**src/rtl/dl_bus_arbiter_if.sv**
```systemverilog
// Bundle of the DL bus request/grant/data signals shared between the
// arbiter (slave side) and the four requesters plus bus observers (master side).
interface dl_bus_arbiter_if #(
    parameter int N_REQ = 4,
    parameter int W     = 8
);
    logic [N_REQ-1:0]   req;
    logic [N_REQ*W-1:0] din;
    logic               BUS_DISABLE;
    logic [N_REQ-1:0]   gnt;
    logic [N_REQ-1:0]   ack;
    logic               precharge;
    logic [W-1:0]       DL;
    logic [W-1:0]       DLq;
    logic               busy;

    // Requester / environment side
    modport master (
        output req, din, BUS_DISABLE,
        input  gnt, ack, precharge, DL, DLq, busy
    );

    // Arbiter side
    modport slave (
        input  req, din, BUS_DISABLE,
        output gnt, ack, precharge, DL, DLq, busy
    );
endinterface

```
**src/rtl/dl_bus_arbiter.sv**
```systemverilog
// Round-robin arbiter and precharge/drive/sample sequencer for the 8-bit DL bus.
// Every output is decoded from registered state, so req never reaches gnt/ack
// combinationally. DLq acts as the bus keeper holding the last completed value.
module dl_bus_arbiter #(
    parameter int N_REQ = 4,
    parameter int W     = 8
) (
    input  logic              CLK,
    input  logic              SYNC_RES,
    dl_bus_arbiter_if.slave   bus
);
    localparam int PW = $clog2(N_REQ);
    localparam logic [W-1:0] BUS_IDLE = {W{1'b1}};

    typedef enum logic [1:0] {
        ST_IDLE   = 2'd0,
        ST_PRE    = 2'd1,
        ST_DRIVE  = 2'd2,
        ST_SAMPLE = 2'd3
    } state_t;

    state_t          state_reg,  state_next;
    logic [PW-1:0]   winner_reg, winner_next;
    logic [PW-1:0]   ptr_reg,    ptr_next;
    logic [W-1:0]    data_reg,   data_next;
    logic [W-1:0]    dlq_reg,    dlq_next;

    logic [W-1:0]    din_slot [N_REQ];
    logic [N_REQ-1:0] winner_onehot;
    logic [PW-1:0]   scan_base;
    logic [PW-1:0]   rr_winner;
    logic            eligible;
    logic            winner_req;

    // Split the packed data bus into per-requester slots and decode the
    // registered winner into a one-hot vector.
    generate
        for (genvar gi = 0; gi < N_REQ; gi++) begin : g_slot
            assign din_slot[gi]      = bus.din[gi*W +: W];
            assign winner_onehot[gi] = (winner_reg == PW'(gi));
        end
    endgenerate

    assign eligible   = (|bus.req) & ~bus.BUS_DISABLE;
    assign winner_req = bus.req[winner_reg];

    // Round-robin scan. Out of SAMPLE the pointer update (winner + 1) has not
    // landed in ptr_reg yet, so the back-to-back scan starts from it directly.
    always_comb begin
        logic [PW-1:0] idx;
        idx       = '0;
        scan_base = (state_reg == ST_SAMPLE) ? PW'(winner_reg + 1'b1) : ptr_reg;
        rr_winner = scan_base;
        // Walk from the farthest slot back to the base so the nearest
        // asserted request is the one left in rr_winner.
        for (int k = N_REQ - 1; k >= 0; k--) begin
            idx = scan_base + PW'(k);
            if (bus.req[idx]) begin
                rr_winner = idx;
            end
        end
    end

    // State register together with latched winner, pointer, data and keeper.
    always_ff @(posedge CLK) begin
        if (SYNC_RES) begin
            state_reg  <= ST_IDLE;
            winner_reg <= '0;
            ptr_reg    <= '0;
            data_reg   <= BUS_IDLE;
            dlq_reg    <= BUS_IDLE;
        end else begin
            state_reg  <= state_next;
            winner_reg <= winner_next;
            ptr_reg    <= ptr_next;
            data_reg   <= data_next;
            dlq_reg    <= dlq_next;
        end
    end

    // Next-state logic: arbitration in IDLE/SAMPLE, abort on a dropped winner
    // request in PRE/DRIVE, data capture entering DRIVE, keeper update leaving SAMPLE.
    always_comb begin
        state_next  = state_reg;
        winner_next = winner_reg;
        ptr_next    = ptr_reg;
        data_next   = data_reg;
        dlq_next    = dlq_reg;
        case (state_reg)
            ST_IDLE: begin
                if (eligible) begin
                    state_next  = ST_PRE;
                    winner_next = rr_winner;
                end
            end
            ST_PRE: begin
                if (winner_req) begin
                    state_next = ST_DRIVE;
                    data_next  = din_slot[winner_reg];
                end else begin
                    state_next = ST_IDLE;
                end
            end
            ST_DRIVE: begin
                state_next = winner_req ? ST_SAMPLE : ST_IDLE;
            end
            ST_SAMPLE: begin
                ptr_next = PW'(winner_reg + 1'b1);
                dlq_next = data_reg;
                if (eligible) begin
                    state_next  = ST_PRE;
                    winner_next = rr_winner;
                end else begin
                    state_next = ST_IDLE;
                end
            end
            default: state_next = ST_IDLE;
        endcase
    end

    // Output decode, purely from registered state, winner and data.
    always_comb begin
        bus.gnt       = '0;
        bus.ack       = '0;
        bus.precharge = 1'b1;
        bus.DL        = BUS_IDLE;
        bus.DLq       = dlq_reg;
        bus.busy      = (state_reg != ST_IDLE);
        case (state_reg)
            ST_PRE: begin
                bus.gnt = winner_onehot;
            end
            ST_DRIVE: begin
                bus.gnt       = winner_onehot;
                bus.precharge = 1'b0;
                bus.DL        = data_reg;
            end
            ST_SAMPLE: begin
                bus.gnt       = winner_onehot;
                bus.ack       = winner_onehot;
                bus.precharge = 1'b0;
                bus.DL        = data_reg;
            end
            default: ;
        endcase
    end
endmodule

```
**src/flat_wrapper.sv**
```systemverilog
// flat-port wrapper written by rule: the top's interface ports become plain ports
module dl_bus_arbiter_flat 
#(
    parameter int N_REQ = 4,
    parameter int W     = 8
)
  (CLK, SYNC_RES, bus_req, bus_din, bus_BUS_DISABLE, bus_gnt, bus_ack, bus_precharge, bus_DL, bus_DLq, bus_busy);
  dl_bus_arbiter_if #(.N_REQ(N_REQ), .W(W)) bus_i ();
  input  logic CLK;
  input  logic SYNC_RES;
  input wire logic [$bits(bus_i.req)-1:0] bus_req;
  input wire logic [$bits(bus_i.din)-1:0] bus_din;
  input wire logic [$bits(bus_i.BUS_DISABLE)-1:0] bus_BUS_DISABLE;
  output wire logic [$bits(bus_i.gnt)-1:0] bus_gnt;
  output wire logic [$bits(bus_i.ack)-1:0] bus_ack;
  output wire logic [$bits(bus_i.precharge)-1:0] bus_precharge;
  output wire logic [$bits(bus_i.DL)-1:0] bus_DL;
  output wire logic [$bits(bus_i.DLq)-1:0] bus_DLq;
  output wire logic [$bits(bus_i.busy)-1:0] bus_busy;
  assign bus_i.req = bus_req;
  assign bus_i.din = bus_din;
  assign bus_i.BUS_DISABLE = bus_BUS_DISABLE;
  assign bus_gnt = bus_i.gnt;
  assign bus_ack = bus_i.ack;
  assign bus_precharge = bus_i.precharge;
  assign bus_DL = bus_i.DL;
  assign bus_DLq = bus_i.DLq;
  assign bus_busy = bus_i.busy;
  dl_bus_arbiter #(.N_REQ(N_REQ), .W(W)) u_core (.CLK(CLK), .SYNC_RES(SYNC_RES), .bus(bus_i));
endmodule
```
**config.mk**
```make
export PLATFORM = ihp-sg13g2
export DESIGN_NAME = dl_bus_arbiter_flat
export DESIGN_NICKNAME = d
export VERILOG_FILES = /design/src/rtl/dl_bus_arbiter_if.sv /design/src/rtl/dl_bus_arbiter.sv /design/src/flat_wrapper.sv
export SDC_FILE = /design/constraint.sdc
export NUM_CORES = 1
export LEC_CHECK = 0
export BUFFER_PORTS_ARGS = -buffer_cell sg13g2_buf_2
export CAP_MARGIN = 20
export CORE_MARGIN = 25
export CORE_UTILIZATION = 45
export CTS_CLUSTER_DIAMETER = 30
export DETAILED_ROUTE_END_ITERATION = 10
export GPL_TIMING_DRIVEN = 0
export HOLD_SLACK_MARGIN = 0.03
export PLACE_DENSITY = 0.81
export SLEW_MARGIN = 10
export SYNTH_ARGS = -nofsm -noshare
export SYNTH_HDL_FRONTEND = slang
export SYNTH_SLANG_ARGS = --single-unit
```
**constraint.sdc**
```tcl
create_clock -name CLK -period 1.1 [get_ports CLK]
set_clock_uncertainty 0.1 [all_clocks]
set_input_delay 0.22 -clock CLK [delete_from_list [all_inputs] [get_ports CLK]]
set_output_delay 0.22 -clock CLK [all_outputs]
set_load 0.02 [all_outputs]
```
# Word level (Yosys, flattened, before mapping)
# Cells that the tools add are included.
[classes] addsub=4 magnitude_cmp=6 n_eq_ne=7 muxes=27 bitwise_logic=3 reduce_logical=9
[ops] operator="$mux 8" count=3
[ops] operator="$bmux 8 s2" count=1
[ops] operator="$mux 2" count=8
[ops] operator="$lt 2x3->1 const B" count=5
[ops] operator="$bmux 1 s2" count=5
[ops] operator="$eq 2x2->1 const B" count=4
[ops] operator="$mux 4" count=2
[ops] operator="$pmux 2 s4" count=1
[ops] operator="$mux 1" count=7
[ops] operator="$add 2x1->2 const B" count=2
[ops] operator="$add 2x2->2 const B" count=2
[ops] operator="$eq 2x1->1 const B" count=2
[ops] operator="$logic_not 2->1" count=2
[ops] operator="$reduce_and 2->1" count=2
[ops] operator="$reduce_or 2->1" count=2
[ops] operator="$reduce_or 4->1" count=1
[ops] operator="$ge 3x3->1 const B" count=1
[ops] operator="$not 2->3" count=1
[ops] operator="$reduce_or 3->1" count=1
[ops] operator="$ne 2x1->1 const B" count=1
[ops] operator="$reduce_bool 2->1" count=1
[ops] operator="$and 1x1->1" count=1
[ops] operator="$not 1->1" count=1
[word_totals] ff_bits=22 inputBits=39 wordCells=61

# Depth between registers and ports, before layout
# Gate-level depths: netlist (run 1).
[logic_depth] depth_word=9 ltp_mapped=7 depth_no_buf=5

# Worst setup path before layout (run 1)
# No wires, ideal clock.
[synth_timing] path_type="reg-to-reg" from="reg u_core.state_reg[0]" to="reg u_core.winner_reg[1]" arrival_ns=0.958 slack_ns=-0.096 stages_incl_launch_ff=8 n_path_buf=2 synth_period_minus_slack_ns=1.196 path_cell_list="dfrbpq_1 buf_16 and2_2 buf_8 mux2_2 mux2_1 o21ai_1 a221oi_1"
[synth_via] elab_chain_cells=9 word_cells_on_any_way=20 classes_between="add/sub (3); eq/ne (1); mux (13); reduce/logical (3)"
[synth_lines] item="start: declaration" line="dl_bus_arbiter.sv:22" rtl="state_t state_reg, state_next;"
[synth_lines] item="start signal: assignment" line="dl_bus_arbiter.sv:73" rtl="state_reg <= state_next;"
[synth_lines] item="$eq 2x2->1" line="dl_bus_arbiter.sv:52, dl_bus_arbiter.sv:89"
[synth_lines] item="$mux 2" line="dl_bus_arbiter.sv:52" rtl="scan_base = (state_reg == ST_SAMPLE) ? PW'(winner_reg + 1'b1) : ptr_reg;"
[synth_lines] item="$add 2x2->2" line="dl_bus_arbiter.sv:57" rtl="idx = scan_base + PW'(k);"
[synth_lines] item="$bmux 1 s2" line="dl_bus_arbiter.sv:58" rtl="if (bus.req[idx]) begin"
[synth_lines] item="$mux 1 (not written as such)" line="dl_bus_arbiter.sv:58"
[synth_lines] item="$mux 2 (4 in a row)" line="dl_bus_arbiter.sv:58"
[synth_lines] item="end signal: assignment" line="dl_bus_arbiter.sv:74" rtl="winner_reg <= winner_next;"
[synth_lines] item="end: declaration" line="dl_bus_arbiter.sv:23" rtl="logic [PW-1:0] winner_reg, winner_next;"
# Several ways; a longest one is shown, not always the timed one. The select of a mux whose other input is x is not followed.
# A chain may end at the register's enable or synchronous reset.

# Final worst setup path (run 1)
[layout_timing] from="reg u_core.state_reg[1]" to="reg u_core.winner_reg[1]"
# The elaborated chain is that of the path after synthesis.

==> results of run 1 <==
-- layout by cell type (no fill, tap or decap), drive strengths merged --
cell type,Yosys,final
a21o,1,1
a21oi,4,4
a221oi,2,2
a22oi,2,2
and2,1,1
buf,10,110
dfrbpq,22,22
dlygate4sd1,1,1
inv,7,9
mux2,19,19
mux4,9,9
nand2,4,4
nand2b,10,10
nand3,3,3
nand3b,2,2
nand4,2,2
nor2,9,9
nor2b,1,1
nor3,6,6
o21ai,2,2
or2,16,16
or3,1,1
tiehi,1,22
xnor2,1,1
xor2,2,2
-- worst register-to-register path, stage by stage (launching register included) --
cell and delay [ps]:
dfrbpq_1 190, buf_8 90, buf_1 70, and2_2 110, mux2_2 220, mux2_1 150, o21ai_1 60, a221oi_1 130
-- power groups by stage --
stage / Clock, uW / Combinational, uW / Sequential [uW]
floorplan: 0 / 225 / 1060
global placement: 0 / 315 / 1060
detailed placement: 0 / 328 / 1060
CTS: 369 / 448 / 1050
global route: 409 / 487 / 1060
finish: 366 / 460 / 1060
-- per-layer routing --
metal   wire (um)  up-vias
Metal1          -      737
Metal2       4776      689
Metal3       3049       36
Metal4        216        0
Metal5          0        -
-- worst max-delay path by stage --
stage / start / cells after the start / end / slack (ps)
detailed placement: u_core.winner_reg[0] / 7 / bus_ack[3] / -400
finish: u_core.state_reg[1] / 7 / u_core.winner_reg[1] / -160
global placement: u_core.state_reg[0] / 7 / u_core.winner_reg[1] / -150
floorplan: u_core.state_reg[0] / 7 / u_core.winner_reg[1] / -70
global route: u_core.winner_reg[1] / 6 / u_core.data_reg[1] / -220
CTS: u_core.winner_reg[1] / 6 / bus_ack[2] / -140
-- repair_timing --
action	4_1_cts	5_1_grt
gates resized for setup	52	17
pin swaps	13	12
setup endpoints to repair	32	32
setup buffers	24	5
endpoints found under the hold margin	0	0
-- metrics by stage --
step	area [um^2]	TNS (ps)	utilization, %	setup WS (ps)
detailed placement	3460	-5920	59.97	-396.4
floorplan	2829	-364.5	-	-70.46
finish	4197	-2931	72.74	-163.5
CTS	4135	-2222	71.67	-139.3
global placement	3409	-1705	59.09	-149.6
global route	4197	-4624	72.74	-219.9
-- cell type report --
class                           count  area (um^2)  area share, %
Multi-Input combinational cell     97         1417          33.77
Timing Repair Buffer               98         1216          28.97
Sequential cell                    22         1083          25.81
Buffer                              7        183.3          4.367
Tie cell                           22        159.7          3.805
Clock buffer                        6        79.83          1.902
Inverter                            7        47.17          1.124
Clock inverter                      2        10.89         0.2594
-- kinds of logic (layout without fill, tap and decap cells) --
kind of cell / Yosys count / count (layout) / synth area share, %
and+or+nand+nor: 55 / 55 / 18.59
muxes: 28 / 28 / 26.05
DFF: 22 / 22 / 40.30
buffers and inverters: 18 / 120 / 8.752
AOI/OAI and AO/OA: 11 / 11 / 4.407
xor gates and xnor gates: 3 / 3 / 1.628
other: 1 / 22 / 0.2714
==> metrics.md, run 1 <==
| Metric | Value |
|---|---|
| Status | finished, violations left |
| Failing checks | setup timing |
| Seq cells post-synth | 22 |
| Filler cells | 249 |
| Power per cell area | 448.2 nW/um^2 |
| Library cells used by synthesis | 30 |
| Routed length per instance | 30.81 um |
| Final hold vios | 0 |
| Max-fanout violation count | 0 |
| Total wire length | 8.042 mm |
| Top Family by Delay on Critical Path | multiplexers |
| Final Wtd Congestion | 0.5398 |
| Hold path cells | 2 |
| Critical path startpoint category | register |
| Finished Layout Cells | 261 |
| Area share of the largest cell type after synthesis | 40.30% |
| Final worst slack | -163.5 ps |
| CP required | 1050 ps |
| Root buf cell | buf_4 |
| Worst vdd ir | 3645 uV |
| Crit Reg-Reg Startpoint | u_core.state_reg[1] |
| GRT Metal3 Usage | 9.418% |
| CTS Hold Buffers Added | 0 |
| Clock sinks | 22 |
| Area grow syn2layout | 56.92% |
| Net Sw Power | 378.3 uW |
| Sequential share of power | 56.1% |
| Core area | 5770 um^2 |
| Startpoint of the worst hold path | SYNC_RES |
| Worst R2R Setup Slack | -160 ps |
| CP max stage delay | 220 ps |
| CTS tree | done |
| RSZ-0062 raised after global routing | yes |
| R2r worst-path depth | 7 |
| Critical path capture point type | register |
| Final HPWL DP | 5.463 mm |
| Switch share | 20.11% |
| P_int | 1502 uW |
| GRT busiest layer | Metal2 |
| CP Class | register to register |
| Metal2 Usage GRT | 19.18% |
| Number of global-route vias before repair | 1,488 |
| Post-DRT Antenna Nets | 0 |
| Worst Hold Path EP | u_core.ptr_reg[0] |
| GRT Overall Usage | 6.850% |
| Critical-path top delay cell | mux2_2 |
| Rows | 20 |
| Final #Nets | 299 |
| Logic gate share of total power | 24.4% |
| Arrival @ worst endpoint | 1220 ps |
| Top_reg_cell synth | dfrbpq_1 |
| Die height | 127.1 um |
| Max-slew violations | 0 |
| Final Setup Violations | 27 |
| Share of cells above drive strength 1 | 45.21% |
| Die width | 127.1 um |
| Netlist Area Pre-Place | 2674 um^2 |
| Sequential cell area fraction in the yosys report | 40.30% |
| Leak | 0.1413 uW |
| Max Clock Freq | 791.5 MHz |
| Cells after Synth | 138 |
| Initial Utilization | 46.35% |
| Post-route DRC | 0 |
| Initial antenna violation count | 0 |
| Critical-path cell list | buf_8 > buf_1 > and2_2 > mux2_2 > mux2_1 > o21ai_1 > a221oi_1 |
| Global-route wire length before repair | 11.62 mm |
| Clock latency reported for the late side of the worst-skew pair | 190 ps |
| IO Count | 65 |
| PortBufs | 64 |
| Top cells by area, synth | dfrbpq_1 (40%), mux4_1 (13%), mux2_1 (9.5%), or2_1 (5.4%), mux2_2 (3.7%) |
| YS warnings | 1 |
| Hold WS | 83.77 ps |
| DR iter-0 viols | 79 |
| Period utilization | 114.9% |
| Well Taps | 0 |
| TritonCTS Buffers | 5 |
| Clk network pwr share | 19.5% |
| Drt pass-1 iters | 4 |
| Vias per inst | 5.602 |
| Relative slew slack | 92.65% |
| Synth cell count leaders | dfrbpq_1 (22), or2_1 (16), mux2_1 (14), nand2b_1 (10) |
| Most frequent cell after synthesis | dfrbpq_1 |
| Routed vias | 1,462 |
| Total grt overflow | 0 |
| Diode count | 0 |
| Max_cap viols | 0 |
| Worst reg2reg path endpoint | u_core.winner_reg[1] |
| Worst-Margin Slew | 184.3 ps |
| # placed instances | 230 |
| GRT Metal4 Usage | 0% |
| Synth Area per Inst | 19.38 um^2 |
| # H-tree levels | 2 |
| Fin crit period | 1263 ps |
| Synth area leader | dfrbpq_1 |
| Die area | 16,150 um^2 |
| Critical-path maximum fanout | 4 |
| Crit path buffers/inverters | 2 |
| Clock tree buffer depth | 2 |
| Final Power | 1881 uW |
| Clock slew at reported path FFs | 50 ps |
| Hold Path Class | primary input to register |
| Largest net degree at the start of global routing | 9 |
No activity file was read; power rests on OpenSTA's default activity.
==> inputs of run 2 (changes only) <==
--- a/config.mk
+++ b/config.mk
@@ -7,13 +7,12 @@
 export LEC_CHECK = 0
 export BUFFER_PORTS_ARGS = -buffer_cell sg13g2_buf_2
 export CAP_MARGIN = 20
-export CORE_MARGIN = 25
-export CORE_UTILIZATION = 45
+export CORE_UTILIZATION = 50
 export CTS_CLUSTER_DIAMETER = 30
 export DETAILED_ROUTE_END_ITERATION = 10
 export GPL_TIMING_DRIVEN = 0
 export HOLD_SLACK_MARGIN = 0.03
-export PLACE_DENSITY = 0.81
+export PLACE_DENSITY = 0.85
 export SLEW_MARGIN = 10
 export SYNTH_ARGS = -nofsm -noshare
 export SYNTH_HDL_FRONTEND = slang
==> constraint.sdc (replaced) <==
create_clock -name CLK -period 1.3 [get_ports CLK]
set_clock_uncertainty 0.1 [all_clocks]
set_input_delay 0.26 -clock CLK [delete_from_list [all_inputs] [get_ports CLK]]
set_output_delay 0.26 -clock CLK [all_outputs]
set_load 0.02 [all_outputs]
==> metrics.md, run 2 (synthesized netlist as in run 1, its figures left out) <==
| Metric | Value |
|---|---|
| Die width | 108.1 um (was 127.1 um) |
| Worst-Margin Slew | 193.7 ps (was 184.3 ps) |
| Critical path startpoint category | register (unchanged) |
| Worst vdd ir | 2606 uV (was 3645 uV) |
| Clock slew at reported path FFs | 50 ps (about the same) |
| Routed length per instance | 27.00 um (was 30.81 um) |
| DR iter-0 viols | 103 (was 79) |
| CP Class | register to register (unchanged) |
| Final Power | 1540 uW (was 1881 uW) |
| Well Taps | 0 (unchanged) |
| Critical-path maximum fanout | 8 (was 4) |
| Clock latency reported for the late side of the worst-skew pair | 190 ps (about the same) |
| GRT Overall Usage | 7.174% (was 6.850%) |
| Clock sinks | 22 (unchanged) |
| Die area | 11,690 um^2 (was 16,150 um^2) |
| Commonest non-fill, non-tap cell in the layout | buf_2 (unchanged) |
| Share of cells above drive strength 1 | 40.89% (was 45.21%) |
| Total wire length | 6.668 mm (was 8.042 mm) |
| Number of global-route vias before repair | 1,294 (was 1,488) |
| Register area | 1083 um^2 (unchanged) |
| Rows | 18 (was 20) |
| Hold Path Class | primary input to register (unchanged) |
| Max Clock Freq | 779.1 MHz (was 791.5 MHz) |
| Root buf cell | buf_4 (unchanged) |
| IO Count | 65 (unchanged) |
| Diode count | 0 (unchanged) |
| Period utilization | 98.73% (was 114.9%) |
| TritonCTS Buffers | 5 (unchanged) |
| Area grow syn2layout | 46.74% (was 56.92%) |
| Vias per inst | 5.377 (was 5.602) |
| Max-fanout violation count | 0 (unchanged) |
| Final #Nets | 286 (was 299) |
| GRT busiest layer | Metal2 (unchanged) |
| Final HPWL DP | 4.825 mm (was 5.463 mm) |
| Total grt overflow | 0 (unchanged) |
| Max-slew violations | 0 (unchanged) |
| Post-DRT Antenna Nets | 0 (unchanged) |
| Multi-input gate area | 1388 um^2 (was 1417 um^2) |
| Post-route DRC | 0 (unchanged) |
| Largest net degree at the start of global routing | 9 (unchanged) |
| CTS Hold Buffers Added | 0 (unchanged) |
| GRT Metal4 Usage | 0% (unchanged) |
| Final hold vios | 0 (unchanged) |
| Global-route wire length before repair | 9.266 mm (was 11.62 mm) |
| Core area | 4932 um^2 (was 5770 um^2) |
| Fin crit period | 1284 ps (was 1263 ps) |
| Final Wtd Congestion | 0.5080 (was 0.5398) |
| Initial antenna violation count | 0 (unchanged) |
| CTS tree | done (unchanged) |
| Filler cells | 189 (was 249) |
| Final Setup Violations | 0 (was 27) |
| Routed vias | 1,328 (was 1,462) |
| Arrival @ worst endpoint | 1260 ps (was 1220 ps) |
| Post-layout util | 79.58% (was 72.74%) |
| PortBufs | 64 (unchanged) |
| Leak | 0.1029 uW (was 0.1413 uW) |
| # H-tree levels | 2 (unchanged) |
| GRT Metal3 Usage | 9.910% (was 9.418%) |
| Status | finished, final reports clean (was finished, violations left) |
| Power per cell area | 392.4 nW/um^2 (was 448.2 nW/um^2) |
| Commonest cells after routing, fill and taps aside | buf_2 (63), tiehi (22), dfrbpq_1 (19), or2_1 (16) (was buf_2 (60), tiehi (22), buf_1 (20), dfrbpq_1 (19), buf_8 (17)) |
| CP required | 1270 ps (was 1050 ps) |
| RSZ-0062 raised after global routing | yes (unchanged) |
| Metal2 Usage GRT | 20.17% (was 19.18%) |
| Die height | 108.1 um (was 127.1 um) |
| Drt pass-1 iters | 4 (unchanged) |
| Clock tree buffer depth | 2 (unchanged) |
| Initial Utilization | 54.23% (was 46.35%) |
| Relative slew slack | 92.28% (was 92.65%) |
| Critical path capture point type | register (unchanged) |
| Max_cap viols | 0 (unchanged) |
run 2: cell count changes in the layout (fill, tap and decap cells not counted), moves of 2 or more:
cell	before	now
buf_8	17	7
buf_1	20	14
buf_2	60	63
nor2_1	3	6
nor2_2	6	3
buf_4	7	5
inv_1	6	8
nand2b_1	8	10
nand2b_2	2	0
run 2: power by group:
part	internal [uW]	switching [uW]	total, uW
combinational	218	137	355
sequential	877	11.9	889
clock	146	150	296
run 2: final timing paths:
path                             start            endpoint  slack [ps]  cells after the start
setup / recovery  u_core.winner_reg[1]  u_core.data_reg[1]          20                      7
setup reg to reg  u_core.winner_reg[1]  u_core.data_reg[1]          20                      7
hold reg to reg      u_core.bus.DLq[7]   u_core.bus.DLq[7]         290                      2
hold / removal                SYNC_RES   u_core.ptr_reg[0]         140                      2
run 2: per-layer routing:
| metal | part of all wire [%] | wire, um |
|---|---|---|
| Metal2 | 61 | 4053 |
| Metal3 | 36 | 2421 |
| Metal4 | 2.9 | 193 |
| Metal5 | 0 | 0 |
run 2: repair_timing:
item                       in CTS  in global routing
setup endpoints to repair      25                 19
pin swaps                       5                  9
resized for setup              28                 12
setup buffers                   8                  4
cloned                          0                  0
run 2: through the flow:
| step | TNS [ps] | setup slack [ps] | hold WS [ps] | instance area (um^2) | std cells |
|---|---|---|---|---|---|
| detailed placement | -2422 | -240.8 | 280.7 | 3458 | 230 |
| CTS | -6.929 | -6.607 | 128.4 | 3776 | 245 |
| global placement | 0 | 54.35 | 277.4 | 3407 | 223 |
| global route | -223.1 | -59.63 | 130.6 | 3925 | 247 |
| finish | 0 | 16.45 | 138.4 | 3925 | 247 |
| floorplan | 0 | 103.5 | 224.4 | 2827 | 159 |
run 2: area by class of cell:
type                    count  area share, %
clock inverters             2         0.2774
flip-flops and latches     22          27.60
plain buffers               9          6.426
tie cells                  22          4.068
clock buffers               5          1.849
multi-input cells          97          35.37
repair buffers             83          23.39
inverters                   7          1.017
run 2: worst max-delay path, stage by stage (launching register included):
cell and delay [ps]:
dfrbpq_1 190, buf_8 80, buf_8 80, mux4_1 220
nand3_1 130, buf_8 130, mux2_1 130, or2_1 110
==> inputs of run 3 (changes only) <==
--- a/config.mk
+++ b/config.mk
@@ -5,14 +5,13 @@
 export SDC_FILE = /design/constraint.sdc
 export NUM_CORES = 1
 export LEC_CHECK = 0
-export BUFFER_PORTS_ARGS = -buffer_cell sg13g2_buf_2
 export CAP_MARGIN = 20
-export CORE_UTILIZATION = 50
+export CORE_UTILIZATION = 62
 export CTS_CLUSTER_DIAMETER = 30
 export DETAILED_ROUTE_END_ITERATION = 10
-export GPL_TIMING_DRIVEN = 0
+export DONT_BUFFER_PORTS = 1
 export HOLD_SLACK_MARGIN = 0.03
-export PLACE_DENSITY = 0.85
+export PLACE_DENSITY = 0.84
 export SLEW_MARGIN = 10
 export SYNTH_ARGS = -nofsm -noshare
 export SYNTH_HDL_FRONTEND = slang
==> metrics.md, run 3 (synthesized netlist as in run 1, its figures left out) <==
| Metric | Value |
|---|---|
| PortBufs | 0 (was 64) |
| R2r worst-path depth | 5 (was 7) |
| Metal2 Usage GRT | 23.87% (was 20.17%) |
| Dpl ws | -52.99 ps (was -240.8 ps) |
| Area grow syn2layout | 11.40% (was 46.74%) |
| Max_cap viols | 0 (unchanged) |
| GRT Overall Usage | 7.889% (was 7.174%) |
| Well Taps | 0 (unchanged) |
| Arrival @ worst endpoint | 1190 ps (was 1260 ps) |
| Die width | 100.7 um (was 108.1 um) |
| Critical-path cell list | and2_2 > mux2_2 > mux2_1 > o21ai_1 > a221oi_1 (was buf_8 > buf_8 > mux4_1 > nand3_1 > buf_8 > mux2_1 > or2_1) |
| Post-DRT Antenna Nets | 0 (unchanged) |
| Leak | 0.09393 uW (was 0.1029 uW) |
| Rows | 17 (was 18) |
| Final Setup Violations | 0 (unchanged) |
| Status | finished, final reports clean (unchanged) |
| GRT busiest layer | Metal2 (unchanged) |
| CTS tree | done (unchanged) |
| Commonest cells after routing, fill and taps aside | tiehi (22), dfrbpq_1 (18), or2_1 (16), mux2_1 (14), buf_1 (14) (was buf_2 (63), tiehi (22), dfrbpq_1 (19), or2_1 (16)) |
| Critical-path top delay cell | dfrbpq_2 (was mux4_1) |
| Drt pass-1 iters | 4 (unchanged) |
| CP max stage delay | 250 ps (was 220 ps) |
| Critical-path maximum fanout | 8 (unchanged) |
| Commonest non-fill, non-tap cell in the layout | tiehi (was buf_2) |
| Vias per inst | 6.209 (was 5.377) |
| Worst R2R Setup Slack | 60 ps (was 20 ps) |
| Diode count | 0 (unchanged) |
| Max-fanout violation count | 0 (unchanged) |
| Clock slew at reported path FFs | 70 ps (was 50 ps) |
| Hold WS | 64.75 ps (was 138.4 ps) |
| Routed length per instance | 30.81 um (was 27.00 um) |
| Root buf cell | buf_2 (was buf_4) |
| Initial antenna violation count | 0 (unchanged) |
| Relative slew slack | 92.07% (was 92.28%) |
| Clock sinks | 22 (unchanged) |
| GRT Metal4 Usage | 0.1495% (was 0%) |
| Clock tree buffer depth | 2 (unchanged) |
| Share of cells above drive strength 1 | 17.58% (was 40.89%) |
| Worst-Margin Slew | 198.8 ps (was 193.7 ps) |
| Hold Path Class | primary input to register (unchanged) |
| Critical path capture point type | register (unchanged) |
| Final worst slack | 63.30 ps (was 16.45 ps) |
| Final #Nets | 221 (was 286) |
| Power per cell area | 449.2 nW/um^2 (was 392.4 nW/um^2) |
| Routed vias | 1,130 (was 1,328) |
| Hold path cells | 1 (was 2) |
| Post-route DRC | 0 (unchanged) |
| Max-slew violations | 0 (unchanged) |
| TritonCTS Buffers | 5 (unchanged) |
| Final hold vios | 0 (unchanged) |
| # H-tree levels | 2 (unchanged) |
| Die area | 10,140 um^2 (was 11,690 um^2) |
| Number of global-route vias before repair | 1,126 (was 1,294) |
| Initial Utilization | 63.75% (was 54.23%) |
| Period utilization | 95.13% (was 98.73%) |
| CP Class | register to register (unchanged) |
| DR iter-0 viols | 78 (was 103) |
| GRT Metal3 Usage | 9.459% (was 9.910%) |
| Total grt overflow | 0 (unchanged) |
| Die height | 100.7 um (was 108.1 um) |
| Max Clock Freq | 808.6 MHz (was 779.1 MHz) |
| Final Wtd Congestion | 0.5193 (was 0.5080) |
| Final HPWL DP | 4.448 mm (was 4.825 mm) |
| Clock latency reported for the late side of the worst-skew pair | 200 ps (was 190 ps) |
| Total wire length | 5.608 mm (was 6.668 mm) |
| Worst vdd ir | 2913 uV (was 2606 uV) |
| Global-route wire length before repair | 8.244 mm (was 9.266 mm) |
| Fin crit period | 1237 ps (was 1284 ps) |
| Critical path startpoint category | register (unchanged) |
| CP required | 1260 ps (was 1270 ps) |
| Largest net degree at the start of global routing | 20 (was 9) |
| Core area | 4195 um^2 (was 4932 um^2) |
| IO Count | 65 (unchanged) |
[run 3: cell count changes in the layout (fill, tap and decap cells not counted), sizes merged]
cell | before | now
dlygate4sd3 | 0 | 1
dlygate4sd1 | 1 | 0
buf | 96 | 31
[run 3: stage by stage]
step                      TNS [ps]  instance area, um^2  power (uW)  cells  util, %
final                            0                 2979        1338    182    71.02
after global routing        -5.879                 2979        1383    182    71.02
after CTS                        0                 2928        1332    179    69.81
after detailed placement    -458.6                 2791        1091    168    66.52
after global placement      -364.2                 2791        1084    168    66.52
after floorplan                  0                 2827        1083    159        -
[run 3: worst paths after layout]
| kind | start | to |
|---|---|---|
| min reg2reg | u_core.data_reg[2] | u_core.data_reg[2] |
| max reg2reg | u_core.state_reg[1] | u_core.winner_reg[1] |
| max | u_core.state_reg[1] | u_core.winner_reg[1] |
| min | SYNC_RES | u_core.data_reg[5] |
[run 3: timing repair]
item / CTS / global route
gates resized for setup: 8 / 8
setup buffers: 3 / 3
hold buffers: 1 / 0
pin swaps: 1 / 1
hold endpoints to repair: 5 / 0
setup endpoints to repair: 18 / 11
[run 3: power by group]
group	switching (uW)	internal [uW]
combinational	96.2	124
clock	148	81.8
sequential	15.2	873
total	260	1080
[run 3: cell type report]
type,count,area (um^2)
clock inverters,2,10.89
flip-flops and latches,22,1085
inverters,7,39.92
tie cells,22,159.7
clock buffers,5,45.36
repair buffers,27,275.8
fillers,192,1216
multi-input cells,97,1363
[run 3: critical path, delay by kind of cell (launching register included)]
kind / cells / cell delay [ps]
AND/OR/NAND/NOR: 1 / 130
multiplexers: 2 / 380
AO/OA/AOI/OAI: 2 / 240
flip-flops: 1 / 250
[run 3: layer usage]
metal	wire length (um)	vias to the layer above
Metal3	1886	45
Metal2	3556	509
Metal5	0	-
Metal1	-	576
Metal4	165	0
